<file path="config.mk">
export PLATFORM = ihp-sg13g2
export DESIGN_NAME = intcode_io_port
export DESIGN_NICKNAME = d
export VERILOG_FILES = /design/src/rtl/intcode_io_pkg.sv /design/src/rtl/io_sync_fifo.sv /design/src/rtl/intcode_io_port.sv
export SDC_FILE = /design/constraint.sdc
export NUM_CORES = 2
export LEC_CHECK = 0
export BUFFER_PORTS_ARGS = -buffer_cell sg13g2_buf_2
export CAP_MARGIN = 20
export CORE_UTILIZATION = 38
export CTS_BUF_LIST = sg13g2_buf_4
export DETAILED_ROUTE_END_ITERATION = 7
export MAX_ROUTING_LAYER = Metal4
export PLACE_DENSITY = 0.57
export SETUP_SLACK_MARGIN = 0.4
export SKIP_CTS_REPAIR_TIMING = 1
export SYNTH_ARGS = -nofsm -noshare
export SYNTH_HDL_FRONTEND = slang
export SYNTH_SLANG_ARGS = --single-unit
</file>
<file path="constraint.sdc">
create_clock -name clock -period 5 [get_ports clock]
set_input_delay 0.25 -clock clock [delete_from_list [all_inputs] [get_ports clock]]
set_output_delay 0.25 -clock clock [all_outputs]
set_load 0.03 [all_outputs]
</file>
<file path="src/rtl/intcode_io_pkg.sv">
// Shared constants for the intcode memory-mapped I/O port.
// Offsets are in words relative to the decoded window base.
package intcode_io_pkg;

  localparam logic [31:0] STATUS_OFS = 32'h0000_0100;
  localparam logic [31:0] WINDOW     = 32'h0000_0200;

  localparam int ERR_BIT   = 31;
  localparam int FLUSH_BIT = 0;
  localparam int NF_BASE   = 16;

  function automatic logic [31:0] in_ofs(input int c);
    return 32'(2 * c);
  endfunction

  function automatic logic [31:0] out_ofs(input int c);
    return 32'(2 * c + 1);
  endfunction

endpackage

</file>
<file path="src/rtl/io_sync_fifo.sv">
// Single-clock FIFO with flush; head word is visible combinationally.
// Push is refused when full even if a pop happens in the same cycle.
module io_sync_fifo #(
  parameter int WIDTH = 32,
  parameter int DEPTH = 16
) (
  input  logic             i_clock,
  input  logic             i_reset,
  input  logic             i_flush,
  input  logic             i_push,
  input  logic             i_pop,
  input  logic [WIDTH-1:0] i_wdata,
  output logic [WIDTH-1:0] o_rdata,
  output logic             o_full,
  output logic             o_empty
);

  localparam int AW = $clog2(DEPTH);
  localparam logic [AW-1:0] PTR_ONE  = AW'(1);
  localparam logic [AW:0]   CNT_ONE  = (AW + 1)'(1);
  localparam logic [AW:0]   CNT_FULL = (AW + 1)'(DEPTH);

  logic [WIDTH-1:0] r_mem [DEPTH];
  logic [AW-1:0]    r_wptr;
  logic [AW-1:0]    r_rptr;
  logic [AW:0]      r_count;
  logic             w_do_push;
  logic             w_do_pop;

  assign o_full    = (r_count == CNT_FULL);
  assign o_empty   = (r_count == '0);
  assign o_rdata   = r_mem[r_rptr];
  assign w_do_push = i_push & ~o_full & ~i_flush & ~i_reset;
  assign w_do_pop  = i_pop & ~o_empty & ~i_flush;

  // Storage array; contents are don't-care while the count says empty.
  always_ff @(posedge i_clock) begin
    if (w_do_push) begin
      r_mem[r_wptr] <= i_wdata;
    end
  end

  // Pointer and occupancy tracking.
  always_ff @(posedge i_clock) begin
    if (i_reset || i_flush) begin
      r_wptr  <= '0;
      r_rptr  <= '0;
      r_count <= '0;
    end else begin
      if (w_do_push) begin
        r_wptr <= r_wptr + PTR_ONE;
      end
      if (w_do_pop) begin
        r_rptr <= r_rptr + PTR_ONE;
      end
      case ({w_do_push, w_do_pop})
        2'b10:   r_count <= r_count + CNT_ONE;
        2'b01:   r_count <= r_count - CNT_ONE;
        default: r_count <= r_count;
      endcase
    end
  end

endmodule

</file>
<file path="src/rtl/intcode_io_port.sv">
// Bus-side decode for per-channel input/output FIFOs of the intcode system.
// Holds the wait logic, the one-cycle read register and the sticky error flag.
module intcode_io_port
  import intcode_io_pkg::*;
#(
  parameter int          WIDTH     = 32,
  parameter int          DEPTH     = 16,
  parameter int          CHANNELS  = 2,
  parameter logic [31:0] BASE_ADDR = 32'hFFFF_0000
) (
  input  logic                      clock,
  input  logic                      reset,
  input  logic [31:0]               address_bus,
  input  logic                      bus_write,
  input  logic                      bus_read,
  input  logic [WIDTH-1:0]          bus_wdata,
  output logic [WIDTH-1:0]          bus_rdata,
  output logic                      bus_rdata_valid,
  output logic                      bus_wait,
  input  logic [CHANNELS*WIDTH-1:0] in_data,
  input  logic [CHANNELS-1:0]       in_valid,
  output logic [CHANNELS-1:0]       in_ready,
  output logic [CHANNELS*WIDTH-1:0] out_data,
  output logic [CHANNELS-1:0]       out_valid,
  input  logic [CHANNELS-1:0]       out_ready
);

  logic [31:0]         w_offset;
  logic                w_in_window;
  logic                w_is_status;
  logic                w_is_chan;
  logic [CHANNELS-1:0] w_in_sel;
  logic [CHANNELS-1:0] w_out_sel;
  logic [CHANNELS-1:0] w_in_empty;
  logic [CHANNELS-1:0] w_in_full;
  logic [CHANNELS-1:0] w_out_empty;
  logic [CHANNELS-1:0] w_out_full;
  logic [WIDTH-1:0]    w_in_head [CHANNELS];
  logic                w_wr;
  logic                w_rd;
  logic                w_wait;
  logic                w_wr_acc;
  logic                w_rd_acc;
  logic                w_flush;
  logic                w_err_evt;
  logic [31:0]         w_status;
  logic [WIDTH-1:0]    w_rd_word;
  logic                r_err;

  // Unsigned subtraction folds addresses below the base into the "outside" range.
  assign w_offset    = address_bus - BASE_ADDR;
  assign w_in_window = (w_offset < WINDOW);
  assign w_is_status = (w_offset == STATUS_OFS);
  assign w_is_chan   = |{w_in_sel, w_out_sel};
  assign w_wr        = w_in_window & bus_write;
  assign w_rd        = w_in_window & bus_read & ~bus_write;
  assign w_wr_acc    = w_wr & ~w_wait;
  assign w_rd_acc    = w_rd & ~w_wait;
  assign w_flush     = w_wr_acc & w_is_status & bus_wdata[FLUSH_BIT];
  assign bus_wait    = w_wait & ~reset;

  assign w_err_evt = w_in_window & (bus_read | bus_write) &
                     (~(w_is_chan | w_is_status) | (bus_read & bus_write) |
                      (w_wr & |w_in_sel) | (w_rd & |w_out_sel));

  for (genvar c = 0; c < CHANNELS; c++) begin : g_ch
    assign w_in_sel[c]  = (w_offset == in_ofs(c));
    assign w_out_sel[c] = (w_offset == out_ofs(c));
    assign in_ready[c]  = ~w_in_full[c];
    assign out_valid[c] = ~w_out_empty[c];

    io_sync_fifo #(.WIDTH(WIDTH), .DEPTH(DEPTH)) u_in_fifo (
      .i_clock (clock),
      .i_reset (reset),
      .i_flush (w_flush),
      .i_push  (in_valid[c]),
      .i_pop   (w_rd_acc & w_in_sel[c]),
      .i_wdata (in_data[c*WIDTH +: WIDTH]),
      .o_rdata (w_in_head[c]),
      .o_full  (w_in_full[c]),
      .o_empty (w_in_empty[c])
    );

    io_sync_fifo #(.WIDTH(WIDTH), .DEPTH(DEPTH)) u_out_fifo (
      .i_clock (clock),
      .i_reset (reset),
      .i_flush (w_flush),
      .i_push  (w_wr_acc & w_out_sel[c]),
      .i_pop   (out_ready[c]),
      .i_wdata (bus_wdata),
      .o_rdata (out_data[c*WIDTH +: WIDTH]),
      .o_full  (w_out_full[c]),
      .o_empty (w_out_empty[c])
    );
  end

  // Stall only on reads of an empty input FIFO or writes to a full output FIFO.
  always_comb begin
    w_wait = 1'b0;
    if (w_wr) begin
      w_wait = |(w_out_sel & w_out_full);
    end else if (w_rd) begin
      w_wait = |(w_in_sel & w_in_empty);
    end else begin
      w_wait = 1'b0;
    end
  end

  // STATUS image and read-data selection; unmapped reads return zero.
  always_comb begin
    w_status                      = 32'h0000_0000;
    w_status[CHANNELS-1:0]        = ~w_in_empty;
    w_status[NF_BASE +: CHANNELS] = ~w_out_full;
    w_status[ERR_BIT]             = r_err;
    w_rd_word                     = '0;
    if (w_is_status) begin
      w_rd_word = WIDTH'(w_status);
    end else begin
      for (int c = 0; c < CHANNELS; c++) begin
        w_rd_word = w_rd_word | (w_in_head[c] & {WIDTH{w_in_sel[c]}});
      end
    end
  end

  // Read-data register: valid pulses for exactly one cycle per accepted read.
  always_ff @(posedge clock) begin
    if (reset) begin
      bus_rdata       <= '0;
      bus_rdata_valid <= 1'b0;
    end else begin
      bus_rdata_valid <= w_rd_acc;
      if (w_rd_acc) begin
        bus_rdata <= w_rd_word;
      end
    end
  end

  // Sticky error; a new error event takes priority over a clear request.
  always_ff @(posedge clock) begin
    if (reset) begin
      r_err <= 1'b0;
    end else if (w_err_evt && !w_wait) begin
      r_err <= 1'b1;
    end else if (w_wr_acc && w_is_status && bus_wdata[ERR_BIT]) begin
      r_err <= 1'b0;
    end
  end

endmodule

</file>
Yosys cells after proc, flatten, opt, wreduce, memory -nomap -nowiden
Memories as Yosys holds them, arrays and structs flattened. A register that Yosys moved wholly into a read port is not among the register bits. Cells that the tools add are included.

Register bits after elaboration: 86. Memory bits (writable): 2048. Bits of input ports: 136. Output and inout bits: 102. Logic and storage cells: 160. Memories kept: 4.

Memory list: g_ch[0].u_in_fifo.r_mem (depth 16, bits a word 32, rd ports 1, clocked after Yosys merged registers in 1, write ports 1, line io_sync_fifo.sv:23) `logic [WIDTH-1:0] r_mem [DEPTH];`; g_ch[0].u_out_fifo.r_mem (depth 16, bits a word 32, rd ports 1, clocked after Yosys merged registers in 1, write ports 1, line io_sync_fifo.sv:23); g_ch[1].u_in_fifo.r_mem (depth 16, bits a word 32, rd ports 1, clocked after Yosys merged registers in 1, write ports 1, line io_sync_fifo.sv:23); g_ch[1].u_out_fifo.r_mem (depth 16, bits a word 32, rd ports 1, clocked after Yosys merged registers in 1, write ports 1, line io_sync_fifo.sv:23).

Add/sub/neg operators: 17. $lt $le $gt $ge: 1. Equal/unequal tests: 16. Muxes and demuxes: 25. Bitwise gates (word level): 62. Reductions and logical operators: 20.

Operators by type and width (count): 32-bit AND (2); 32-bit by 2-bit == test with 1-bit output, second input constant (2); 5-bit case mux with 2 select lines (4); 1-bit AND (37); 4-bit by 1-bit adder with 4-bit output, second input constant (8); 32-bit by 1-bit == test with 1-bit output, second input constant (1); 32-bit by 9-bit == test with 1-bit output, second input constant (1); 32-bit zero test (1); 32-bit by 10-bit less-than comparator with 1-bit output, second input constant (1); 32-bit 2-to-1 mux (1); 4-bit 2-to-1 mux (8); 32-bit OR (1); 32-bit subtractor, second input constant (1); 5-bit by 1-bit adder with 5-bit output, second input constant (4); 5-bit == test, second input constant (4); 5-bit zero test (4); 5-bit by 1-bit subtractor with 5-bit output, second input constant (4); 1-bit NOT (13); 1-bit 2-to-1 mux (12); 2-bit nonzero test (5); 2-bit by 1-bit == test with 1-bit output, second input constant (4); 2-bit == test, second input constant (4); 2-bit OR reduction (4); 1-bit OR (5); 6 further kinds (10).

Logic depth before layout (Yosys ltp)
Depth in word-level cells: 15. Gate-level depth with buffers: 13. Mapped depth without buffers: 6.

By module
From an unflattened synthesis, not the netlist that was laid out.

Cells, all modules: 6388. Area, all modules: 184236.3 sq um.

By module, submodules not included: io_sync_fifo (g_ch[0].u_out_fifo ...) (times used 2, cells an instance 1490, area an instance 44949.9 sq um, seq. area each 25915.1 sq um); io_sync_fifo (g_ch[0].u_in_fifo) (times used 1, cells an instance 1568, area an instance 45279.5 sq um, seq. area each 25915.1 sq um); io_sync_fifo (g_ch[1].u_out_fifo) (times used 1, cells an instance 1554, area an instance 44936.6 sq um, seq. area each 25915.1 sq um); intcode_io_port (times used 1, cells an instance 286, area an instance 4120.3 sq um, seq. area each 1665.6 sq um).

Least setup slack after synthesis
OpenSTA, ideal clock, no wires.

Path type: input -> register. Start: in address_bus[6]. End: mem g_ch[0].u_out_fifo.r_mem[3][10]. Library setup time: 0.122 ns. Arrival: 1.629 ns. Required time: 4.878 ns. Setup slack: 3.249 ns. Stages: 11. Path buffers: 5. Cell sequence: or4_1 buf_8 nor3_2 and3_2 buf_16 nand2_2 buf_16 nor3_2 buf_8 buf_16 mux2_1.

Cells in the longest elaborated chain, start to end: 15. Elaborated cells between the ends (all ways): 27. Those cells by class: add/sub: 1; order compare: 1; eq/ne: 4; mux: 4; bitwise: 14; reduce/logical: 3.

Ends and longest elaborated chain: from (decl) (line intcode_io_port.sv:13) `input logic [31:0] address_bus,`; 32-bit subtractor * (line intcode_io_port.sv:51) `assign w_offset = address_bus - BASE_ADDR;`; 32-bit by 10-bit less-than comparator with 1-bit output, or another cell as far along (line intcode_io_port.sv:52) `assign w_in_window = (w_offset < WINDOW);`; 1-bit AND or 2-bit AND (tied branches) (line intcode_io_port.sv:56, intcode_io_port.sv:103); 1-bit AND or 2-bit OR reduction (tied branches) (line intcode_io_port.sv:56, intcode_io_port.sv:103); 1-bit 2-to-1 mux (line intcode_io_port.sv:102) `end else if (w_rd) begin`; 1-bit 2-to-1 mux (line intcode_io_port.sv:100) `if (w_wr) begin`; 1-bit NOT (line intcode_io_port.sv:57) `assign w_wr_acc = w_wr & ~w_wait;`; 1-bit AND (line intcode_io_port.sv:57); 1-bit AND (2 in a row) (line intcode_io_port.sv:59) `assign w_flush = w_wr_acc & w_is_status & bus_wdata[FLUSH_BIT];`; 1-bit NOT (line io_sync_fifo.sv:33) `assign w_do_push = i_push & ~o_full & ~i_flush & ~i_reset;`; 1-bit AND * (2 in a row) (line io_sync_fifo.sv:33); 1-bit 2-to-1 mux * (line io_sync_fifo.sv:38) `if (w_do_push) begin`; 1-bit 2-to-1 mux (not written as such) * (line io_sync_fifo.sv:39) `r_mem[r_wptr] <= i_wdata;`; to (decl) (line io_sync_fifo.sv:23).

Every way passes the cells marked *; elsewhere a longest branch is shown, timed or not.

==> results.sh <==
export IMPL_powerDensity_nw_per_um2=164
export IMPL_vdd_drop_max_mv=2.19
export IMPL_synth_ff_type="dfrbpq_1"
export IMPL_root_buffer="buf_4"
export IMPL_pwr_share_clk_pct=24.5
export IMPL_tns_ns=0
export IMPL_p_leak_nw=18100
export IMPL_die_y_um=731
export IMPL_drt_wirelength_per_cell_um=37.5
export IMPL_grt_pass1_wl_um=518000
export IMPL_drtIter0Drc=2077
export IMPL_relSlewSlack_pct=38.7
export IMPL_violations="fanout limit"
export IMPL_hold_violations=0
export IMPL_wl_metal4_um=2510
export IMPL_switching_power_mw=5.43
export IMPL_ios=238
export IMPL_wirelength_um=359000
export IMPL_place_congestion=0.665
export IMPL_synthSimpleGateAreaFrac_pct=2.20
export IMPL_crit_arrival_ns=3.13
export IMPL_clk_pin_slew_ns=0.05
export IMPL_grtUsageTotal_pct=11.5
export IMPL_ys_types=37
export IMPL_synth_compound_area_share_pct=0.694
export IMPL_clockBufferDepth=4
export IMPL_holdWs_ns=0.178
export IMPL_layout_nets=9457
export IMPL_synth_seq_area_share_pct=57.3
export IMPL_combPwrFrac_pct=4.6
export IMPL_dp_hpwl_um=267000
export IMPL_layout_setup_ws_ns=1.62
export IMPL_die_w_um=731
export IMPL_final_instance_count_excl_fill=9580
export IMPL_max_freq_mhz=296
export IMPL_drv_slew=0
export IMPL_dr_pass1_iters=4
export IMPL_placed_cells=8644
export IMPL_path_max_fanout=8
export IMPL_viasPerCell=5.87
export IMPL_worstHoldPathCells=3
export IMPL_crit_type="flip-flop to primary output"
export IMPL_drv_fanout=1
export IMPL_synth_cells=6249
export IMPL_grt_max_degree=17
export IMPL_numPortBuffers=237
export IMPL_cts_tree="done"
export IMPL_numClockSinks=2150
export IMPL_ys_warn_count=1
export IMPL_die_area_um2=534000
export IMPL_setup_viol=0
export IMPL_power_mw=34.2
export IMPL_synth_top_cell_area_share_pct=57.3
export IMPL_antenna_found_initial=12
export IMPL_clk_latency_ns=0.75
export IMPL_rows=183
export IMPL_min_from="bus_wdata[22]"
export IMPL_rsz0062_at_grt="false"
export IMPL_pwr_share_seq_pct=70.9
export IMPL_fin_crit_ns=3.38
export IMPL_r2r_cells=7
export IMPL_swShare_pct=15.9
export IMPL_synth_mux_area_share_pct=33.5
export IMPL_drive_above_1_share_pct=9.11
export IMPL_timing_rr_end="g_ch[0].u_in_fifo.r_mem[7][24]"
export IMPL_dr_total_vias=56200
export IMPL_wl_metal2_um=186000
export IMPL_hold_path_end="g_ch[0].u_out_fifo.r_mem[14][22]"
export IMPL_synth_xor_xnor_area_share_pct=0.253
export IMPL_nWellTaps=0
export IMPL_synth_top_cells_by_count="dfrbpq_1 (2150), mux2_1 (2082), mux4_1 (625), buf_1 (448), buf_8 (129)"
export IMPL_htree_levels=6
export IMPL_critPathLaunchType="flip-flop"
export IMPL_yosysMostFrequentCell="dfrbpq_1"
export IMPL_status="complete, but fails checks"
export IMPL_clock_skew_ns=0.0387
export IMPL_holdCritPathClass="input port to flip-flop"
export IMPL_start_util_pct=38.3
export IMPL_cp_required_ns=4.75
export IMPL_synth_comb_area_leader="multiplexers"
export IMPL_synth_area_leader_cell="dfrbpq_1"
export IMPL_drc=0
export IMPL_syn_cell_area_um2=184000
export IMPL_r2r_slack_ns=1.96
export IMPL_worstMarginPinSlew_ns=1.54
export IMPL_maxCapViolCount=0
export IMPL_timing_rr_start="g_ch[0].u_in_fifo.r_count[0]"
export IMPL_grt_ovfl_total=0
export IMPL_core_area_um2=481000
export IMPL_end_kind="primary output"
export IMPL_cts_made_buffers=477
export IMPL_period_share_pct=67.6
export IMPL_syn_to_final_growth_pct=13.4
export IMPL_internal_power_mw=28.8
export IMPL_ant_nets=0
export IMPL_ys_seq_elements=2150
export IMPL_avgSynthCellArea_um2=29.4
export IMPL_grt_pass1_vias=62800
export IMPL_route_metal3_wl_um=171000
export IMPL_synthTopCellsByArea="dfrbpq_1 (57%), mux2_1 (21%), mux4_1 (13%), buf_1 (1.8%), buf_8 (1.7%)"
export IMPL_pre_cts_slack_ns=1.61
[cells by family after synthesis]
| family | count (synthesis) |
|---|---|
| mux | 2707 |
| flops | 2150 |
| buf+inv | 818 |
| simple gates | 416 |
| compound gates | 125 |
| xor+xnor | 32 |
| other cells | 1 |
[stage by stage]
step / utilization, % / instance area [um^2]
2_1_floorplan: - / 200000
3_3_place_gp: 40.9 / 196000
3_5_place_dp: 40.9 / 196000
4_1_cts: 42.7 / 205000
5_1_grt: 43.4 / 209000
6_report: 43.4 / 209000
[sequential cells by signal, summed over array words and instances, names as in the netlist, named ones only]
| signal | flops |
|---|---|
| g_ch.u_out_fifo.r_count | 10 |
| g_ch.u_out_fifo.r_mem | 1024 |
| g_ch.u_in_fifo.r_wptr | 8 |
| bus_rdata_valid | 1 |
| g_ch.u_out_fifo.r_wptr | 8 |
| bus_rdata | 32 |
| r_err | 1 |
| g_ch.u_in_fifo.r_rptr | 8 |
| g_ch.u_in_fifo.r_mem | 1024 |
| g_ch.u_in_fifo.r_count | 10 |
| g_ch.u_out_fifo.r_rptr | 8 |
[cells in the final DEF (no fill, tap or decap), drive strengths merged]
cell	Yosys	routed
nand4	24	24
or4	9	9
dlygate4sd3	0	198
antennanp	0	3
o21ai	38	38
a21o	6	6
a22oi	25	25
nor2b	23	23
a221oi	12	12
and2	25	25
nor3	48	48
and4	2	2
nor4	31	31
xnor2	9	9
or2	6	6
inv	15	237
nand2b	22	22
dfrbpq	2150	2150
and3	12	12
xor2	23	23
nor2	80	80
buf	803	1562
mux2	2082	2082
tiehi	1	2150
nand3	33	33
mux4	625	625
or3	8	8
a21oi	44	44
nand2	88	88
nand3b	5	5
[worst max-delay path by stage]
stage                          from                              end  slack [ns]  cells after the start
floorplan            address_bus[6]  g_ch[0].u_out_fifo.r_mem[3][10]        3.25                     11
global placement    address_bus[15]   g_ch[1].u_out_fifo.r_mem[8][9]        1.60                     11
detailed placement   address_bus[9]    g_ch[1].u_in_fifo.r_mem[4][3]        1.61                     10
CTS                       flip-flop                     out_data[17]        1.44                      7
global route              flip-flop                     out_data[17]        1.26                      7
finish                    flip-flop                     out_data[17]        1.62                      7
[area by class of cell]
type | instances | area [um^2]
Inverter | 15 | 81.6
Antenna cell | 3 | 16.3
Clock buffer | 513 | 7450
Fill cell | 27300 | 272000
Sequential cell | 2150 | 105000
Clock inverter | 222 | 1320
Timing Repair Buffer | 1247 | 11300
Tie cell | 2150 | 15600
Multi-Input combinational cell | 3280 | 67400
[per-layer routing]
metal   vias to the layer above  track usage, %  share of wire [%]
Metal5                        -               -                  0
Metal4                        0          0.0228               0.70
Metal3                      381            14.6                 47
Metal2                    26200            19.2                 52
Metal1                    29600               -                  -
[critical path: stages (launching register included)]
cell and delay (ns):
dfrbpq_1 0.29, buf_1 0.29, buf_1 0.29, buf_1 0.32, buf_1 0.36, mux4_1 0.35
mux4_1 0.31, buf_2 0.17
[power groups by stage]
stage / Combinational (mW) / Clock (mW) / Sequential, mW
floorplan: 1.10 / 0 / 24.5
global placement: 1.43 / 0 / 24.6
detailed placement: 1.44 / 0 / 24.6
CTS: 1.46 / 8.46 / 24.3
global route: 1.72 / 9.20 / 24.3
finish: 1.57 / 8.38 / 24.3
(Power assumes the default switching activity.)
